The PDK used here is IHP SG13G2 with a modified .lib file: the timing, capacitance and power values were changed, while the .lef, .gds and wire RC files are unchanged. All results below are for the modified .lib, and differ from what the original PDK gives.

--- src/rtl/contador_nb_bloqueio.sv ---
// Failed-attempt counter with timed lockout for the DigiLock keypad path.
// Ports: clk, reset (async, active-low), add/clr events in; count, s, locked, lock_rem, unlock_p out.
module contador_nb_bloqueio #(
  parameter int WIDTH       = 4,
  parameter int MAX         = 3,
  parameter int LOCK_CYCLES = 8,
  parameter int LOCK_W      = 8
) (
  input  logic              clk,
  input  logic              reset,
  input  logic              add,
  input  logic              clr,
  output logic [WIDTH-1:0]  count,
  output logic              s,
  output logic              locked,
  output logic [LOCK_W-1:0] lock_rem,
  output logic              unlock_p
);

  localparam logic [WIDTH-1:0]  MAX_C = WIDTH'(MAX);
  localparam logic [WIDTH-1:0]  ONE_C = WIDTH'(1);
  localparam logic [LOCK_W-1:0] LC_C  = LOCK_W'(LOCK_CYCLES);
  localparam logic [LOCK_W-1:0] LONE  = LOCK_W'(1);

  typedef enum logic [1:0] {
    IDLE,
    COUNTING,
    LOCKED
  } state_t;

  state_t              state_q;
  logic [WIDTH-1:0]    count_q;
  logic                s_q;
  logic                locked_q;
  logic [LOCK_W-1:0]   rem_q;
  logic                unlock_q;
  logic [WIDTH-1:0]    inc;

  // count_q < MAX outside LOCKED, so inc never wraps
  assign inc = count_q + ONE_C;

  always_ff @(posedge clk or negedge reset) begin
    if (!reset) begin
      state_q  <= IDLE;
      count_q  <= '0;
      s_q      <= 1'b0;
      locked_q <= 1'b0;
      rem_q    <= '0;
      unlock_q <= 1'b0;
    end else begin
      unlock_q <= 1'b0;
      unique case (state_q)
        IDLE, COUNTING: begin
          if (clr) begin
            count_q <= '0;
            state_q <= IDLE;
          end else if (add) begin
            if (inc == MAX_C) begin
              count_q  <= MAX_C;
              s_q      <= 1'b1;
              locked_q <= 1'b1;
              rem_q    <= LC_C;
              state_q  <= LOCKED;
            end else begin
              count_q <= inc;
              state_q <= COUNTING;
            end
          end
        end
        LOCKED: begin
          // inputs are ignored for the whole window
          if (rem_q == LONE) begin
            count_q  <= '0;
            s_q      <= 1'b0;
            locked_q <= 1'b0;
            rem_q    <= '0;
            unlock_q <= 1'b1;
            state_q  <= IDLE;
          end else begin
            rem_q <= rem_q - LONE;
          end
        end
        default: begin
          count_q  <= '0;
          s_q      <= 1'b0;
          locked_q <= 1'b0;
          rem_q    <= '0;
          state_q  <= IDLE;
        end
      endcase
    end
  end

  assign count    = count_q;
  assign s        = s_q;
  assign locked   = locked_q;
  assign lock_rem = rem_q;
  assign unlock_p = unlock_q;

endmodule

--- config.mk ---
export PLATFORM = ihp-sg13g2
export DESIGN_NAME = contador_nb_bloqueio
export DESIGN_NICKNAME = d
export VERILOG_FILES = /design/src/rtl/contador_nb_bloqueio.sv
export SDC_FILE = /design/constraint.sdc
export NUM_CORES = 1
export LEC_CHECK = 0
export BUFFER_PORTS_ARGS = -buffer_cell sg13g2_buf_2
export CORE_AREA = 24 24 87 90
export DETAILED_ROUTE_END_ITERATION = 10
export DIE_AREA = 0 0 111 114
export LIB_FILES = /design/modified/sg13g2_stdcell_typ_1p20V_25C.lib
export PLACE_DENSITY = 0.69
export SETUP_SLACK_MARGIN = 0.3
export SYNTH_ARGS = -nofsm -noshare
export SYNTH_HDL_FRONTEND = slang
export SYNTH_SLANG_ARGS = --single-unit
--- constraint.sdc ---
create_clock -name clk -period 2.5 [get_ports clk]
set_input_delay 0.5 -clock clk [delete_from_list [all_inputs] [get_ports clk]]
set_output_delay 0.5 -clock clk [all_outputs]
set_load 0.05 [all_outputs]
--- ihp-sg13g2_excerpts/config.mk ---
# Excerpt of ihp-sg13g2/config.mk
# The design's config.mk overrides what is set with ?=.
export DONT_USE_CELLS += \
sg13g2_lgcp_1 \
sg13g2_sighold \
sg13g2_slgcp_1 \
sg13g2_dfrbp_2
export IO_PLACER_V ?= Metal2
export IO_PLACER_H ?= Metal3
export MIN_ROUTING_LAYER    ?= Metal2
export MAX_ROUTING_LAYER    ?= Metal5
--- ihp-sg13g2_excerpts/tech.lef ---
# Excerpt of ihp-sg13g2/lef/sg13g2_tech.lef
LAYER Metal1
  TYPE ROUTING ;
  DIRECTION HORIZONTAL ;
  PITCH 0.42 ;
  WIDTH 0.16 ;
END Metal1
LAYER Metal2
  TYPE ROUTING ;
  DIRECTION VERTICAL ;
  PITCH 0.48 ;
  WIDTH 0.20 ;
END Metal2
LAYER Metal3
  TYPE ROUTING ;
  DIRECTION HORIZONTAL ;
  PITCH 0.42 ;
  WIDTH 0.20 ;
END Metal3
LAYER Metal4
  TYPE ROUTING ;
  DIRECTION VERTICAL ;
  PITCH 0.48 ;
  WIDTH 0.20 ;
END Metal4
LAYER Metal5
  TYPE ROUTING ;
  DIRECTION HORIZONTAL ;
  PITCH 0.42 ;
  WIDTH 0.20 ;
END Metal5
# Excerpt of ihp-sg13g2/lef/sg13g2_stdcell.lef
SITE CoreSite
  CLASS CORE ;
  SIZE 0.48 BY 3.78 ;
END CoreSite
--- ihp-sg13g2_excerpts/setRC.tcl ---
# Excerpt of ihp-sg13g2/setRC.tcl
# kohm/um and pF/um, for estimates until the routed wires are extracted.
set_layer_rc -layer Metal2 -resistance 2.53519E-03 -capacitance 1.69121E-04
set_layer_rc -layer Metal3 -resistance 1.54329E-03 -capacitance 1.82832E-04
set_layer_rc -layer Metal4 -resistance 6.31424E-04 -capacitance 1.66454E-04
set_layer_rc -layer Metal5 -resistance 6.84051E-04 -capacitance 8.57431E-05
set_wire_rc -signal -resistance 2.07259E-03 -capacitance 1.73072E-04
set_wire_rc -clock -resistance 2.48603E-03 -capacitance 1.44812E-04
--- ihp-sg13g2_excerpts/modified/cells.lib ---
/* modified .lib (not the original values) */
/* An excerpt, not the whole library; the values are the modified ones that the flow read. Cells:
   for some kinds of gate, the type with the most instances after synthesis of the first run. It
   also covers part of the worst setup path after synthesis of the first run. Some of that path's
   arcs have their delay table, with only the index points near the path's slews and loads. The
   other tables are samples, cut to their first index points. Everything else is left out. */
/* /design/modified/sg13g2_stdcell_typ_1p20V_25C.lib (modified) */
library (sg13g2_stdcell_typ_1p20V_25C) {
  delay_model : table_lookup;
  capacitive_load_unit (1,pf);
  leakage_power_unit : "1pW";
  time_unit : "1ns";
  voltage_unit : "1V";
  nom_voltage : 1.2;
  power_lut_template (POWER_7x7ds1) {
    variable_1 : input_transition_time;
    variable_2 : total_output_net_capacitance;
  }
  lu_table_template (TIMING_DELAY_7x7ds1) {
    variable_1 : input_net_transition;
    variable_2 : total_output_net_capacitance;
  }
  power_lut_template (passive_POWER_7x1ds1) {
    variable_1 : input_transition_time;
  }
  cell (sg13g2_a22oi_1) {
    area : 10.8486;
    cell_leakage_power : 102.76;
    pin (Y) {
      direction : "output";
      function : "!((A1*A2)+(B1*B2))";
      max_capacitance : 0.3;
      timing () {
        related_pin : "A1";
        timing_sense : negative_unate;
        timing_type : combinational;
        cell_rise (TIMING_DELAY_7x7ds1) {
          index_1 ("0.0186, 0.0966");
          index_2 ("0.001, 0.0234, 0.039");
          values ( \
            "0.0410972, 0.141018, 0.209563", \
            "0.0623413, 0.166331, 0.235159" \
          );
        }
      }
      internal_power () {
        related_pin : "B2";
        rise_power (POWER_7x7ds1) {
          index_1 ("0.0186, 0.0966");
          index_2 ("0.001, 0.0234");
          values ( \
            "0.00363389, 0.00397703", \
            "0.00326202, 0.0036595" \
          );
        }
      }
    }
    pin (A1) {
      direction : "input";
      capacitance : 0.00431402;
      rise_capacitance : 0.00428199;
      fall_capacitance : 0.00434604;
    }
    pin (A2) {
      direction : "input";
      capacitance : 0.00430301;
      rise_capacitance : 0.00437441;
      fall_capacitance : 0.00423162;
    }
    pin (B1) {
      direction : "input";
      capacitance : 0.00422264;
      rise_capacitance : 0.00441332;
      fall_capacitance : 0.00403197;
    }
    pin (B2) {
      direction : "input";
      capacitance : 0.00419139;
      rise_capacitance : 0.00427952;
      fall_capacitance : 0.00410328;
    }
  }
  cell (sg13g2_and4_1) {
    area : 14.5152;
    cell_leakage_power : 123.046;
    pin (X) {
      direction : "output";
      function : "(A*B*C*D)";
      max_capacitance : 0.3;
      timing () {
        related_pin : "A";
        timing_sense : positive_unate;
        timing_type : combinational;
        cell_rise (TIMING_DELAY_7x7ds1) {
          index_1 ("0.0186, 0.0966");
          index_2 ("0.001, 0.0234, 0.039");
          values ( \
            "0.0967155, 0.167152, 0.205885", \
            "0.122281, 0.193301, 0.231965" \
          );
        }
      }
    }
    pin (A) {
      direction : "input";
      capacitance : 0.00289112;
      rise_capacitance : 0.00287481;
      fall_capacitance : 0.00290743;
    }
    pin (B) {
      direction : "input";
      capacitance : 0.00304486;
      rise_capacitance : 0.00308692;
      fall_capacitance : 0.0030028;
    }
    pin (C) {
      direction : "input";
      capacitance : 0.00303925;
      rise_capacitance : 0.00309266;
      fall_capacitance : 0.00298584;
    }
    pin (D) {
      direction : "input";
      capacitance : 0.00304896;
      rise_capacitance : 0.00311389;
      fall_capacitance : 0.00298402;
    }
  }
  cell (sg13g2_buf_1) {
    area : 7.2576;
    pin (X) {
      direction : "output";
      function : "A";
      max_capacitance : 0.3;
      timing () {
        related_pin : "A";
        timing_sense : positive_unate;
        timing_type : combinational;
        cell_rise (TIMING_DELAY_7x7ds1) {
          index_1 ("0.174, 0.3294, 0.6408");
          index_2 ("0.0234, 0.039, 0.0648");
          values ( \
            "0.220305, 0.276502, 0.3693", \
            "0.261488, 0.31758, 0.409958", \
            "0.32122, 0.376831, 0.469092" \
          );
        }
      }
    }
    pin (A) {
      direction : "input";
      capacitance : 0.00269343;
      rise_capacitance : 0.00272835;
      fall_capacitance : 0.00265852;
    }
  }
  cell (sg13g2_buf_2) {
    area : 9.072;
    cell_leakage_power : 150.682;
    pin (X) {
      direction : "output";
      function : "A";
      max_capacitance : 0.6;
    }
    pin (A) {
      direction : "input";
      capacitance : 0.00311692;
      rise_capacitance : 0.00316897;
      fall_capacitance : 0.00306487;
    }
  }
  cell (sg13g2_dfrbpq_1) {
    area : 48.9888;
    cell_leakage_power : 464.57;
    pin (Q) {
      direction : "output";
      function : "IQ";
      max_capacitance : 0.3;
      timing () {
        related_pin : "CLK";
        timing_sense : non_unate;
        timing_type : rising_edge;
        cell_rise (TIMING_DELAY_7x7ds1) {
          index_1 ("0.0186, 0.0966");
          index_2 ("0.0234, 0.039, 0.0648, 0.108");
          values ( \
            "0.276945, 0.33109, 0.420928, 0.570355", \
            "0.324627, 0.378918, 0.468307, 0.617834" \
          );
        }
      }
    }
    pin (CLK) {
      direction : "input";
      capacitance : 0.00268659;
      rise_capacitance : 0.00288027;
      fall_capacitance : 0.00246063;
      internal_power () {
        rise_power (passive_POWER_7x1ds1) {
          index_1 ("0.0186, 0.0966");
          values ( \
            "0.0125934, 0.012153" \
          );
        }
      }
    }
    pin (D) {
      direction : "input";
      capacitance : 0.00137703;
      rise_capacitance : 0.00136724;
      fall_capacitance : 0.00138683;
    }
    pin (RESET_B) {
      direction : "input";
      capacitance : 0.00493406;
      rise_capacitance : 0.00494369;
      fall_capacitance : 0.00492603;
    }
    ff (IQ,IQN) {
      clear : "RESET_B'";
      clocked_on : "CLK";
      next_state : "D";
    }
  }
  cell (sg13g2_inv_1) {
    area : 5.4432;
    cell_leakage_power : 54.1828;
    pin (Y) {
      direction : "output";
      function : "!(A)";
      max_capacitance : 0.3;
      timing () {
        related_pin : "A";
        timing_sense : negative_unate;
        timing_type : combinational;
        cell_rise (TIMING_DELAY_7x7ds1) {
          index_1 ("0.0186, 0.0966, 0.174");
          index_2 ("0.001, 0.0234, 0.039");
          values ( \
            "0.0183026, 0.0755582, 0.114042", \
            "0.0354517, 0.113367, 0.153384", \
            "0.0440188, 0.143317, 0.188001" \
          );
        }
      }
    }
    pin (A) {
      direction : "input";
      capacitance : 0.00375636;
      rise_capacitance : 0.00382415;
      fall_capacitance : 0.00368858;
    }
  }
  cell (sg13g2_nand3_1) {
    area : 9.072;
    cell_leakage_power : 127.29;
    pin (Y) {
      direction : "output";
      function : "!(A*B*C)";
      max_capacitance : 0.3;
      timing () {
        related_pin : "A";
        timing_sense : negative_unate;
        timing_type : combinational;
        cell_rise (TIMING_DELAY_7x7ds1) {
          index_1 ("0.0186, 0.0966, 0.174");
          index_2 ("0.001, 0.0234, 0.039");
          values ( \
            "0.0212634, 0.0741914, 0.11008", \
            "0.0409142, 0.109865, 0.146908", \
            "0.0506653, 0.138214, 0.179525" \
          );
        }
      }
    }
    pin (A) {
      direction : "input";
      capacitance : 0.00403168;
      rise_capacitance : 0.00408204;
      fall_capacitance : 0.00398132;
    }
    pin (B) {
      direction : "input";
      capacitance : 0.00421329;
      rise_capacitance : 0.00436087;
      fall_capacitance : 0.0040657;
    }
    pin (C) {
      direction : "input";
      capacitance : 0.00417084;
      rise_capacitance : 0.00434035;
      fall_capacitance : 0.00400133;
    }
  }
  cell (sg13g2_nor2_1) {
    area : 7.2576;
    cell_leakage_power : 64.6803;
    pin (Y) {
      direction : "output";
      function : "!(A+B)";
      max_capacitance : 0.3;
      timing () {
        related_pin : "A";
        timing_sense : negative_unate;
        timing_type : combinational;
        cell_rise (TIMING_DELAY_7x7ds1) {
          index_1 ("0.0186, 0.0966, 0.174");
          index_2 ("0.001, 0.0234");
          values ( \
            "0.0503375, 0.2075", \
            "0.0787327, 0.244848", \
            "0.0941616, 0.277435" \
          );
        }
      }
      internal_power () {
        related_pin : "B";
        rise_power (POWER_7x7ds1) {
          index_1 ("0.0186, 0.0966");
          index_2 ("0.001, 0.0234, 0.039");
          values ( \
            "0.00167468, 0.00198792, 0.0019898", \
            "0.00161214, 0.00179802, 0.00182465" \
          );
        }
      }
    }
    pin (A) {
      direction : "input";
      capacitance : 0.00407451;
      rise_capacitance : 0.00403632;
      fall_capacitance : 0.0041127;
    }
    pin (B) {
      direction : "input";
      capacitance : 0.00391154;
      rise_capacitance : 0.00401031;
      fall_capacitance : 0.00381276;
    }
  }
  cell (sg13g2_o21ai_1) {
    area : 9.072;
    cell_leakage_power : 97.5128;
    pin (Y) {
      direction : "output";
      function : "!((A1+A2)*B1)";
      max_capacitance : 0.3;
      timing () {
        related_pin : "A1";
        timing_sense : negative_unate;
        timing_type : combinational;
        cell_rise (TIMING_DELAY_7x7ds1) {
          index_1 ("0.0186, 0.0966, 0.174");
          index_2 ("0.001, 0.0234");
          values ( \
            "0.0648363, 0.216918", \
            "0.0924879, 0.248351", \
            "0.110467, 0.275252" \
          );
        }
      }
    }
    pin (A1) {
      direction : "input";
      capacitance : 0.00333783;
      rise_capacitance : 0.00342954;
      fall_capacitance : 0.00324613;
    }
    pin (A2) {
      direction : "input";
      capacitance : 0.00330719;
      rise_capacitance : 0.00349226;
      fall_capacitance : 0.00312212;
    }
    pin (B1) {
      direction : "input";
      capacitance : 0.00317753;
      rise_capacitance : 0.00326662;
      fall_capacitance : 0.00308844;
    }
  }
  cell (sg13g2_or3_2) {
    area : 14.5152;
    cell_leakage_power : 141.42;
    pin (X) {
      direction : "output";
      function : "(A+B+C)";
      max_capacitance : 0.6;
      timing () {
        related_pin : "A";
        timing_sense : positive_unate;
        timing_type : combinational;
        cell_rise (TIMING_DELAY_7x7ds1) {
          index_1 ("0.0186, 0.0966, 0.174");
          index_2 ("0.001, 0.0468, 0.078");
          values ( \
            "0.0930859, 0.185158, 0.240066", \
            "0.147806, 0.240761, 0.295511", \
            "0.187011, 0.282501, 0.337093" \
          );
        }
      }
    }
    pin (A) {
      direction : "input";
      capacitance : 0.00356825;
      rise_capacitance : 0.00357969;
      fall_capacitance : 0.0035568;
    }
    pin (B) {
      direction : "input";
      capacitance : 0.00347973;
      rise_capacitance : 0.00352774;
      fall_capacitance : 0.00343171;
    }
    pin (C) {
      direction : "input";
      capacitance : 0.00330746;
      rise_capacitance : 0.0034431;
      fall_capacitance : 0.00317182;
    }
  }
}
Results with the modified .lib:
## Cells and area after synthesis of the first run, for the excerpt's cell types

Cells by type:

| cell | count | area (um^2) |
|---|---|---|
| dfrbpq_1 | 16 | 783.8 |
| nor2_1 | 11 | 79.8 |
| inv_1 | 11 | 59.9 |
| o21ai_1 | 8 | 72.6 |
| a22oi_1 | 7 | 75.9 |
| nand3_1 | 7 | 63.5 |
| and4_1 | 1 | 14.5 |
| or3_2 | 1 | 14.5 |
| buf_2 | 1 | 9.1 |
| buf_1 | 1 | 7.3 |
| types not in the excerpt (15) | 32 | 326.6 |
| total | 96 | 1,507.5 |

## Worst setup path after synthesis of the first run, arc by arc

Ideal clock, no wire load.

- Kind: reg-to-output
- Launch clock arrival: 0.0000 ns

Arcs:

| cell | timing arc | transitions | input transition (ns) | fanout | output load (pF) | arc delay (ns) | arrival at the output (ns) |
|---|---|---|---|---|---|---|---|
| dfrbpq_1 | CLK to Q | rise to rise | 0.0000 | 4 | 0.0614 | 0.3979 | 0.3979 |
| buf_1 | A to X | rise to rise | 0.3195 | 1 | 0.0500 | 0.3544 | 0.7523 |

- Data arrival time: 0.7523 ns
- Required time: 2.0000 ns
- Setup slack: 1.2477 ns

Results with the modified .lib:
==> results of run 1 <==
registers in the layout, summed over array words and instances, names as in the netlist:
register,count
count,4
lock_rem,8
locked,1
state_q,2
unlock_p,1
logic make-up (layout without fill, tap and decap cells):
family | count (synthesis) | after routing
flops | 16 | 16
compound gates | 25 | 25
buf+inv | 13 | 38
simple gates | 42 | 42
cell usage after synthesis:
| master | number |
|---|---|
| a21o_1 | 3 |
| nor2b_2 | 1 |
| nor3_1 | 1 |
| o21ai_1 | 8 |
| nor2b_1 | 2 |
| and4_1 | 1 |
| nand3_1 | 7 |
| or3_2 | 1 |
| a21oi_1 | 7 |
| nand4_1 | 3 |
| or3_1 | 1 |
| dfrbpq_1 | 16 |
| buf_2 | 1 |
| inv_1 | 11 |
| nand2_1 | 6 |
| nor4_2 | 1 |
| nor2_2 | 1 |
| nand3b_1 | 1 |
| a22oi_1 | 7 |
| nand2b_1 | 2 |
| or2_2 | 1 |
| and3_1 | 1 |
| or2_1 | 1 |
| nor2_1 | 11 |
| buf_1 | 1 |
final cells by class:
| class | count | area, um2 |
|---|---|---|
| Timing Repair Buffer | 22 | 192 |
| Inverter | 11 | 59.9 |
| Clock buffer | 5 | 45.4 |
| Fill cell | 238 | 2070 |
| Sequential cell | 16 | 784 |
| Multi-Input combinational cell | 67 | 648 |
through the flow:
step,instances,util (%),power (mW),worst slack [ps],hold WS (ps)
final,121,45.5,1.14,1100,398
after global routing,121,45.5,1.20,1030,441
after CTS,121,45.5,1.15,1100,402
after detailed placement,116,44.3,1.07,1020,380
after global placement,116,44.3,1.06,1040,379
after floorplan,96,-,0.950,1250,417
worst min-delay path by stage:
stage / start / to / slack, ps / depth (start not counted)
3_5_place_dp: lock_rem[5] / lock_rem[5] / 380 / 2
3_3_place_gp: lock_rem[5] / lock_rem[5] / 380 / 2
2_1_floorplan: state_q[0] / state_q[0] / 420 / 2
5_1_grt: reset / count[3] / 440 / 1
4_1_cts: lock_rem[5] / lock_rem[5] / 400 / 2
6_report: lock_rem[5] / lock_rem[5] / 400 / 2
layout by cell type (no fill, tap or decap), types with 3 or more instances in the layout:
cell | Yosys | layout
buf_2 | 1 | 23
dfrbpq_1 | 16 | 16
nor2_1 | 11 | 11
inv_1 | 11 | 11
o21ai_1 | 8 | 8
a21oi_1 | 7 | 7
nand3_1 | 7 | 7
a22oi_1 | 7 | 7
nand2_1 | 6 | 6
buf_1 | 1 | 4
nand4_1 | 3 | 3
a21o_1 | 3 | 3
report_power, final:
| part | total [mW] | switching (mW) | internal, mW |
|---|---|---|---|
| clock network | 0.0846 | 0.0546 | 0.0299 |
| logic | 0.435 | 0.303 | 0.132 |
| registers | 0.620 | 0.0865 | 0.534 |
| total | 1.14 | 0.444 | 0.696 |
per-layer routing:
metal	vias up	routed length, um
Metal1	397	-
Metal2	345	1520
Metal3	22	1400
Metal4	0	99
Metal5	-	0
==> results.md, run 1 <==
- Initial antenna violation count: 0
- Ys Warns: 1
- Critical Path Sink: lock_rem[0]
- Post-CTS Setup Bufs: 0
- Pin slew with the least headroom to its limit: between 300 and 400 ps
- Vias in the first global route: roughly 740
- Max-Cap Viols: 0
- Drt wl/cell: approximately 25 um
- Largest net degree at the start of global routing: 9
- CTS Buf Count: 5
- Die span in x: between 100 and 150 um
- Crit-path max cell delay: 380 ps
- XOR/XNOR share of the synthesized area: 0%
- DR vias/cell: between 6 and 7
- Status: finished, final reports clean
- Mapped Cells: 96
- Net count reported at finish: 127
- Post-synthesis simple-gate area fraction: roughly a quarter
- Rows: 16
- Largest family of logic cells by synthesized area: simple AND/OR/NAND/NOR gates
- RSZ-0062 raised after global routing: false
- Startpoint type of the worst setup path: flop
- DRT iter0 DRCs: 65
- First-pass GRT wire length: roughly 4.7 mm
- Grt peak-use layer: Metal2
- Cell accounting for the most synthesized area: dfrbpq_1
- Synth cell types: 25
- Metal2 Use GR: roughly 8.7%
- Proportion of synthesized area in mux cells: 0%
- Clock Skew: 7.60 ps
- Placed instance area: 1680 um2
- Fin crit period: about 1400 ps
- WP data required: about 2000 ps
- Die H: about 110 um
- Num ports: 19
- Final Setup Violations: 0
- Htree depth: 2
- CP Capture Type: output port
- Final HPWL DP: 2.38 mm
- Worst setup path class: reg2out
- Count of pins over their slew limit: 0
- Metal4 Track Usage GR: 0%
- Share of the synthesized area in the top cell type: between 50% and 60%
- Final ANT Viol Nets: 0
- Pins over their fanout limit: 0
- Clock Pin Slew Worst Setup and Hold Paths: 60 ps
- DRC viols: 0
- Top cells by area, synth: dfrbpq_1 52%, nor2_1 5.3%, a22oi_1 5.0%
- Clock latency at the later pin of the worst-skew pair: approximately 250 ps
- Vias: between 700 and 800
- Worst Path Buf+Inv: 1
- Reg-to-Reg End: lock_rem[3]
- Mapped Nets: 100
- Cells along the critical path: buf_2
- Final Hold Fails: 0
- Crit path arrival time: approximately 900 ps
- Placer Congestion: 0.505
- Clk sink count: 16
- Worst setup startpoint: lock_rem[0]
- VDD IR max: 3.22 mV
- Syn Area/Cell: about 16 um2
- Post-CTS Hold Fix Bufs: 0
- Seq/Total Area, Yosys: roughly half
- Well tap count: 0
- CP max FO: 8
- Ratio of cells with drive above 1 in the final layout: 23.1%
- FF-to-FF path depth: 5
- Total Routed Length: just over 3 mm
- Power Dens Cells: between 600 and 700 nW/um2
- Gr usage total: 3.54%
- CTS tree: done
- Synthesis-to-finish area growth: 14.7%
- Resize count post-CTS: 0
- Compound-Gate Fraction of Synth Area: between 10% and 20%
- Mapped Area: 1510 um2
- Cell count along the critical path: 1
- Max clock buf depth: 2
- Clk root buf: buf_2
- Initial Util: between 30% and 40%
- Max Fclk: between 0.7 and 0.8 GHz
- Period utilization: between 50% and 60%
- Setup TNS: 0 ps
- GRT Metal3 Usage: about 5.8%
- Crit-path slowest cell: dfrbpq_1
- Drt first pass iters: 4
- Grt total ovfl: 0
- Max_slew headroom: 86.1%
- Final instance area: 1730 um2
- Reg-to-Reg Start: state_q[1]
- Reg2Reg Setup Slack: approximately 1200 ps
- Cell family contributing the most delay on the critical path: flip-flops
- Static leakage: between 150 and 200 nW
- FF+latch count, synth: 16
- Worst hold path class: reg2reg
- ANT cells: 0
- Core Area: ~3800 um2
- PortBufs: 18
- Die footprint: 12700 um2
(Power assumes the default switching activity.)
==> inputs of run 2 (changes only) <==
--- a/config.mk
+++ b/config.mk
@@ -10,7 +10,7 @@
 export DETAILED_ROUTE_END_ITERATION = 10
 export DIE_AREA = 0 0 111 114
 export LIB_FILES = /design/modified/sg13g2_stdcell_typ_1p20V_25C.lib
-export PLACE_DENSITY = 0.69
+export PLACE_DENSITY = 0.72
 export SETUP_SLACK_MARGIN = 0.3
 export SYNTH_ARGS = -nofsm -noshare
 export SYNTH_HDL_FRONTEND = slang
==> constraint.sdc (replaced) <==
create_clock -name clk -period 1.15 [get_ports clk]
set_input_delay 0.23 -clock clk [delete_from_list [all_inputs] [get_ports clk]]
set_output_delay 0.23 -clock clk [all_outputs]
set_load 0.05 [all_outputs]
Results with the modified .lib:
==> run 2 against run 1 <==
Via count is 20% higher. Count of clock-buffer cells in the layout is 3 higher. Clock power grew to 2.6 times the previous value. Critical path type is now reg2reg. Critical endpoint is now lock_rem[6]. Highest routed layer unchanged.
==> results.md, run 2 (synthesized netlist as in run 1, its figures left out) <==
- Status: finished, final reports clean
- WP data required: 1250 ps
- CTS tree: done
- Clock Skew: 12.7 ps
- Die H: about 110 um
- Well tap count: 0
- Synthesis-to-finish area growth: 49.9%
- First-pass GRT wire length: between 5 and 6 mm
- Routed wl Metal3: 1.49 mm
- Final Setup Violations: 0
- CTS Buf Count: 5
- DRC viols: 0
- Pins over their fanout limit: 0
- ANT cells: 0
- Largest register FFs: 8
- PortBufs: 18
- Htree depth: 2
- Final HPWL DP: approximately 2.3 mm
- Max_slew headroom: 90.0%
- Clock Pin Slew Worst Setup and Hold Paths: 70 ps
- Initial antenna violation count: 0
- Final ANT Viol Nets: 0
- Initial Util: roughly two fifths
- Num ports: 19
- DRT iter0 DRCs: around 110
- VDD IR max: 11.4 mV
- Crit-path slowest cell: dfrbpq_2
- Total Routed Length: 3.58 mm
- Clk sink count: 16
- CP max FO: 8
- Die footprint: approximately 13000 um2
- Max Fclk: around 0.93 GHz
- Vias: roughly 910
- Gr usage total: a little under 4%
- Worst slack, placed: between 20 and 25 ps
- Core Area: approximately 3800 um2
- Period utilization: between 90% and 100%
- Commonest non-fill, non-tap cell in the layout: buf_1
- Metal2 wire length: between 1.5 and 2 mm
- Tot Pwr: 2.99 mW
- Die span in x: roughly 110 um
- Crit path arrival time: roughly 1200 ps
- Crit-path max cell delay: around 290 ps
- Drt first pass iters: 4
- Pin slew with the least headroom to its limit: between 200 and 300 ps
- Worst hold path class: in2reg
- Area of the multi-input gates: just under 700 um2
- Final Hold Fails: 0
- Critical Path Sink: lock_rem[6]
- Count of pins over their slew limit: 0
- Ratio of cells with drive above 1 in the final layout: about 39%
- DR WL Metal4: between 150 and 200 um
- Max clock buf depth: 2
- Commonest cells after routing, fill and taps aside: 28 x buf_1, 15 x dfrbpq_2, 14 x buf_2, 14 x buf_8, 11 x inv_1
- Grt total ovfl: 0
- Vias in the first global route: approximately 820
- Rows: 16
- Setup WS post-layout: approximately 80 ps
- Fillers: 217
- FF-to-FF path depth: 4
- Worst setup startpoint: state_q[1]
- Reg-to-Reg End: lock_rem[6]
- Power Dens Cells: between 1000 and 1500 nW/um2
- Core Util, Final: between 50 and 60%
- Worst setup path class: reg2reg
- Reg2Reg Setup Slack: between 70 and 80 ps
- RSZ-0062 raised after global routing: true
- Net count reported at finish: approximately 160
- Clk root buf: buf_2
- Max-Cap Viols: 0
- Cells along the critical path: nor2b_2, and3_1, a22oi_1, o21ai_1
- Post-CTS Hold Fix Bufs: 0
- CP Capture Type: flop
- Static leakage: roughly 150 nW
- Reg-to-Reg Start: state_q[1]
- Placer Congestion: ~0.49
- Largest net degree at the start of global routing: 9
- Flip-flop and latch area: about 800 um2
- Drt wl/cell: roughly 23 um
- Setup TNS: 0 ps
- Clock latency at the later pin of the worst-skew pair: around 260 ps
- DR vias/cell: ~6
- Fin crit period: around 1100 ps
- Startpoint type of the worst setup path: flop
==> run 2: cell types whose count changed in the layout (fill, tap and decap cells not counted), sizes merged <==
cell,delta
buf,+32
==> run 2: metal layers <==
layer	part of all wire (%)	vias to the layer above	GRT usage (%)
Metal1	-	460	-
Metal2	54	415	10.1
Metal3	42	38	5.83
Metal4	4.2	0	0
Metal5	0	-	0
==> run 2: worst min-delay path by stage <==
stage,start,end,depth (start not counted)
final,add,count[2],3
after global routing,add,count[2],3
after CTS,add,count[2],3
after detailed placement,count[3],count[3],2
after global placement,count[3],count[3],2
after floorplan,reset,state_q[0],0
==> run 2: repair_timing <==
item                       4_1_cts  5_1_grt
setup endpoints to repair       39       31
pin swaps                        6        7
gates resized for setup         32       10
setup buffers                   19        9
==> run 2: worst max-delay path: cells and delay by family, from the launching register on <==
family	cells	cell delay, ps
compound gates	2	120
flops	1	290
simple gates	2	490
==> run 2: where the power goes <==
part / internal, mW / switching [mW]
combinational: 0.563 / 0.826
sequential: 1.20 / 0.184
clock: 0.0869 / 0.134
==> run 2: cell type report <==
cell class	count	area share, %
clock buffers	8	2.97
inverters	11	2.65
repair buffers	51	28.2
flip-flops and latches	16	35.9
multi-input cells	67	30.3
==> run 2: stage by stage <==
stage / cell area [um2] / hold slack [ps] / cells
after global placement: 1720 / 365 / 116
after floorplan: 1550 / 351 / 96
after CTS: 2150 / 259 / 144
final: 2260 / 271 / 153
after global routing: 2260 / 270 / 153
after detailed placement: 1730 / 369 / 117
==> inputs of run 3 (changes only) <==
--- a/config.mk
+++ b/config.mk
@@ -5,7 +5,7 @@
 export SDC_FILE = /design/constraint.sdc
 export NUM_CORES = 1
 export LEC_CHECK = 0
-export BUFFER_PORTS_ARGS = -buffer_cell sg13g2_buf_2
+export BUFFER_PORTS_ARGS = -buffer_cell sg13g2_buf_4
 export CORE_AREA = 24 24 87 90
 export DETAILED_ROUTE_END_ITERATION = 10
 export DIE_AREA = 0 0 111 114
Results with the modified .lib:
==> run 3 against run 2 <==
Maximum frequency increased by 2.1%. Non-clock buffer count unchanged. Setup slack improved by 22 ps. Total power increased by 1.7%. Clock power decreased by 7%. Design area increased by 1.8%. Sequential share of layout area decreased by 0.65 points. Clock skew decreased by 5.8 ps. Wire length decreased by 1.2%. Final cell count decreased by 0.65%. Hold slack got worse by 70 ps. Critical path depth increased by 1. Critical path type unchanged.
==> results.md, run 3 (synthesized netlist as in run 1, its figures left out) <==
- Net count reported at finish: about 160
- Initial antenna violation count: 0
- Reg-to-Reg End: lock_rem[7]
- Grt total ovfl: 0
- DR vias/cell: 6.05
- Drt first pass iters: 4
- ANT cells: 0
- VDD IR max: 8.86 mV
- DRC viols: 0
- Initial Util: roughly two fifths
- Final ANT Viol Nets: 0
- Vias in the first global route: roughly 870
- Reg2Reg Setup Slack: 100 ps
- Clock latency at the later pin of the worst-skew pair: 260 ps
- Clk root buf: buf_2
- Commonest non-fill, non-tap cell in the layout: buf_1
- Period utilization: between 90% and 100%
- Placer Congestion: around 0.49
- Metal2 wire length: 1.86 mm
- WHS Path Cells: 3
- Worst-case hold slack: 202 ps
- Pins over their fanout limit: 0
- Ratio of cells with drive above 1 in the final layout: a little under two fifths
- Min-Delay Endpoint: count[1]
- Cell family contributing the most delay on the critical path: simple AND/OR/NAND/NOR gates
- Final HPWL DP: ~2.3 mm
- Worst hold path class: in2reg
- Total Routed Length: 3.53 mm
- RSZ-0062 raised after global routing: true
- Reg-to-Reg Start: lock_rem[3]
- Htree depth: 2
- DRT iter0 DRCs: around 110
- FF-to-FF path depth: 5
- Drt wl/cell: roughly 23 um
- Commonest cells after routing, fill and taps aside: 28 x buf_1, 15 x dfrbpq_2, 13 x buf_8
- Placed cells: approximately 120
- CTS Buf Count: 5
- Well tap count: 0
- Die H: approximately 110 um
- Fin crit period: between 1000 and 1500 ps
- Die span in x: 111 um
- Num ports: 19
- Max-Cap Viols: 0
- Routed wl Metal3: approximately 1.5 mm
- Clock Skew: slightly below 7 ps
- Worst Path Buf+Inv: 1
- Synthesis-to-finish area growth: 52.7%
- DR WL Metal4: 178 um
- CTS tree: done
- Crit-path max cell delay: ~280 ps
- Setup TNS: 0 ps
- Power Dens Cells: 1320 nW/um2
- First-pass GRT wire length: between 5 and 6 mm
- Startpoint type of the worst setup path: flop
- Largest net degree at the start of global routing: 9
- Core Area: about 3800 um2
- Final Setup Violations: 0
- Vias: approximately 920
- Largest register FFs: 8
- Fin cells: between 150 and 200
- Clock Pin Slew Worst Setup and Hold Paths: about 70 ps
- Max clock buf depth: 2
- Max Fclk: 0.954 GHz
- Status: finished, final reports clean
- PortBufs: 18
- Worst Hold Launch: add
- Gr usage total: 4.07%
- Count of pins over their slew limit: 0
- Static leakage: 150 nW
- Setup WS post-layout: around 100 ps
- Post-CTS Hold Fix Bufs: 0
- Core Util, Final: about three fifths
- Worst setup path class: reg2reg
- Crit-path slowest cell: dfrbpq_2
- Rows: 16
- Pin slew with the least headroom to its limit: between 200 and 250 ps
- Final Hold Fails: 0
- Worst slack, placed: 70.5 ps
- CP Capture Type: flop
- Die footprint: 12700 um2
- Cells along the critical path: nor4_2, buf_1, nand3_1, a22oi_1, o21ai_1
- Clk sink count: 16
- WP data required: between 1000 and 1500 ps
- Max_slew headroom: a little over 90%
- CP max FO: 5
- Crit path arrival time: roughly 1200 ps
==> run 3: cell count changes in the layout (fill, tap and decap cells not counted), sizes merged <==
cell  change
buf       -1
==> run 3: report_power, final <==
part	switching, mW	total (mW)	internal, mW
Clock	0.125	0.205	0.0795
Sequential	0.185	1.39	1.20
Combinational	0.826	1.46	0.629
Total	1.14	3.05	1.91
==> run 3: how the worst max path moves through the flow <==
stage	startpoint	end	slack (ps)	cells past startpoint
floorplan	lock_rem[1]	lock_rem[7]	50	4
global placement	lock_rem[3]	lock_rem[7]	90	4
detailed placement	state_q[1]	lock_rem[6]	70	4
CTS	lock_rem[3]	lock_rem[7]	130	5
global route	lock_rem[1]	lock_rem[7]	30	5
finish	lock_rem[3]	lock_rem[7]	100	5
==> run 3: cell type report <==
type	count	area, um2
Multi-Input combinational cell	67	668
Timing Repair Buffer	51	704
Fill cell	206	1500
Sequential cell	16	811
Clock buffer	7	59.9
Inverter	11	59.9
==> run 3: stage by stage <==
stage | cell area [um2] | total power, mW
final | 2300 | 3.05
after detailed placement | 1840 | 2.44
after global routing | 2300 | 3.21
after CTS | 2200 | 2.92
after floorplan | 1550 | 2.12
after global placement | 1840 | 2.42
==> run 3: metal layers <==
layer,share of wire [%],GRT usage (%),vias up
Metal1,-,-,457
Metal2,52,10.6,419
Metal3,42,6.22,43
Metal4,5.0,0,0
Metal5,0,0,-
==> run 3: tightest hold or removal path: stages <==
cell and delay, ps:
buf_4 100, nand3_1 50, a22oi_1 50
==> run 3: timing repair <==
action / 4_1_cts / 5_1_grt
resized for setup: 21 / 4
pin swaps: 6 / 7
endpoints found under the setup margin: 31 / 31
cloned: 0 / 0
setup buffers: 20 / 6
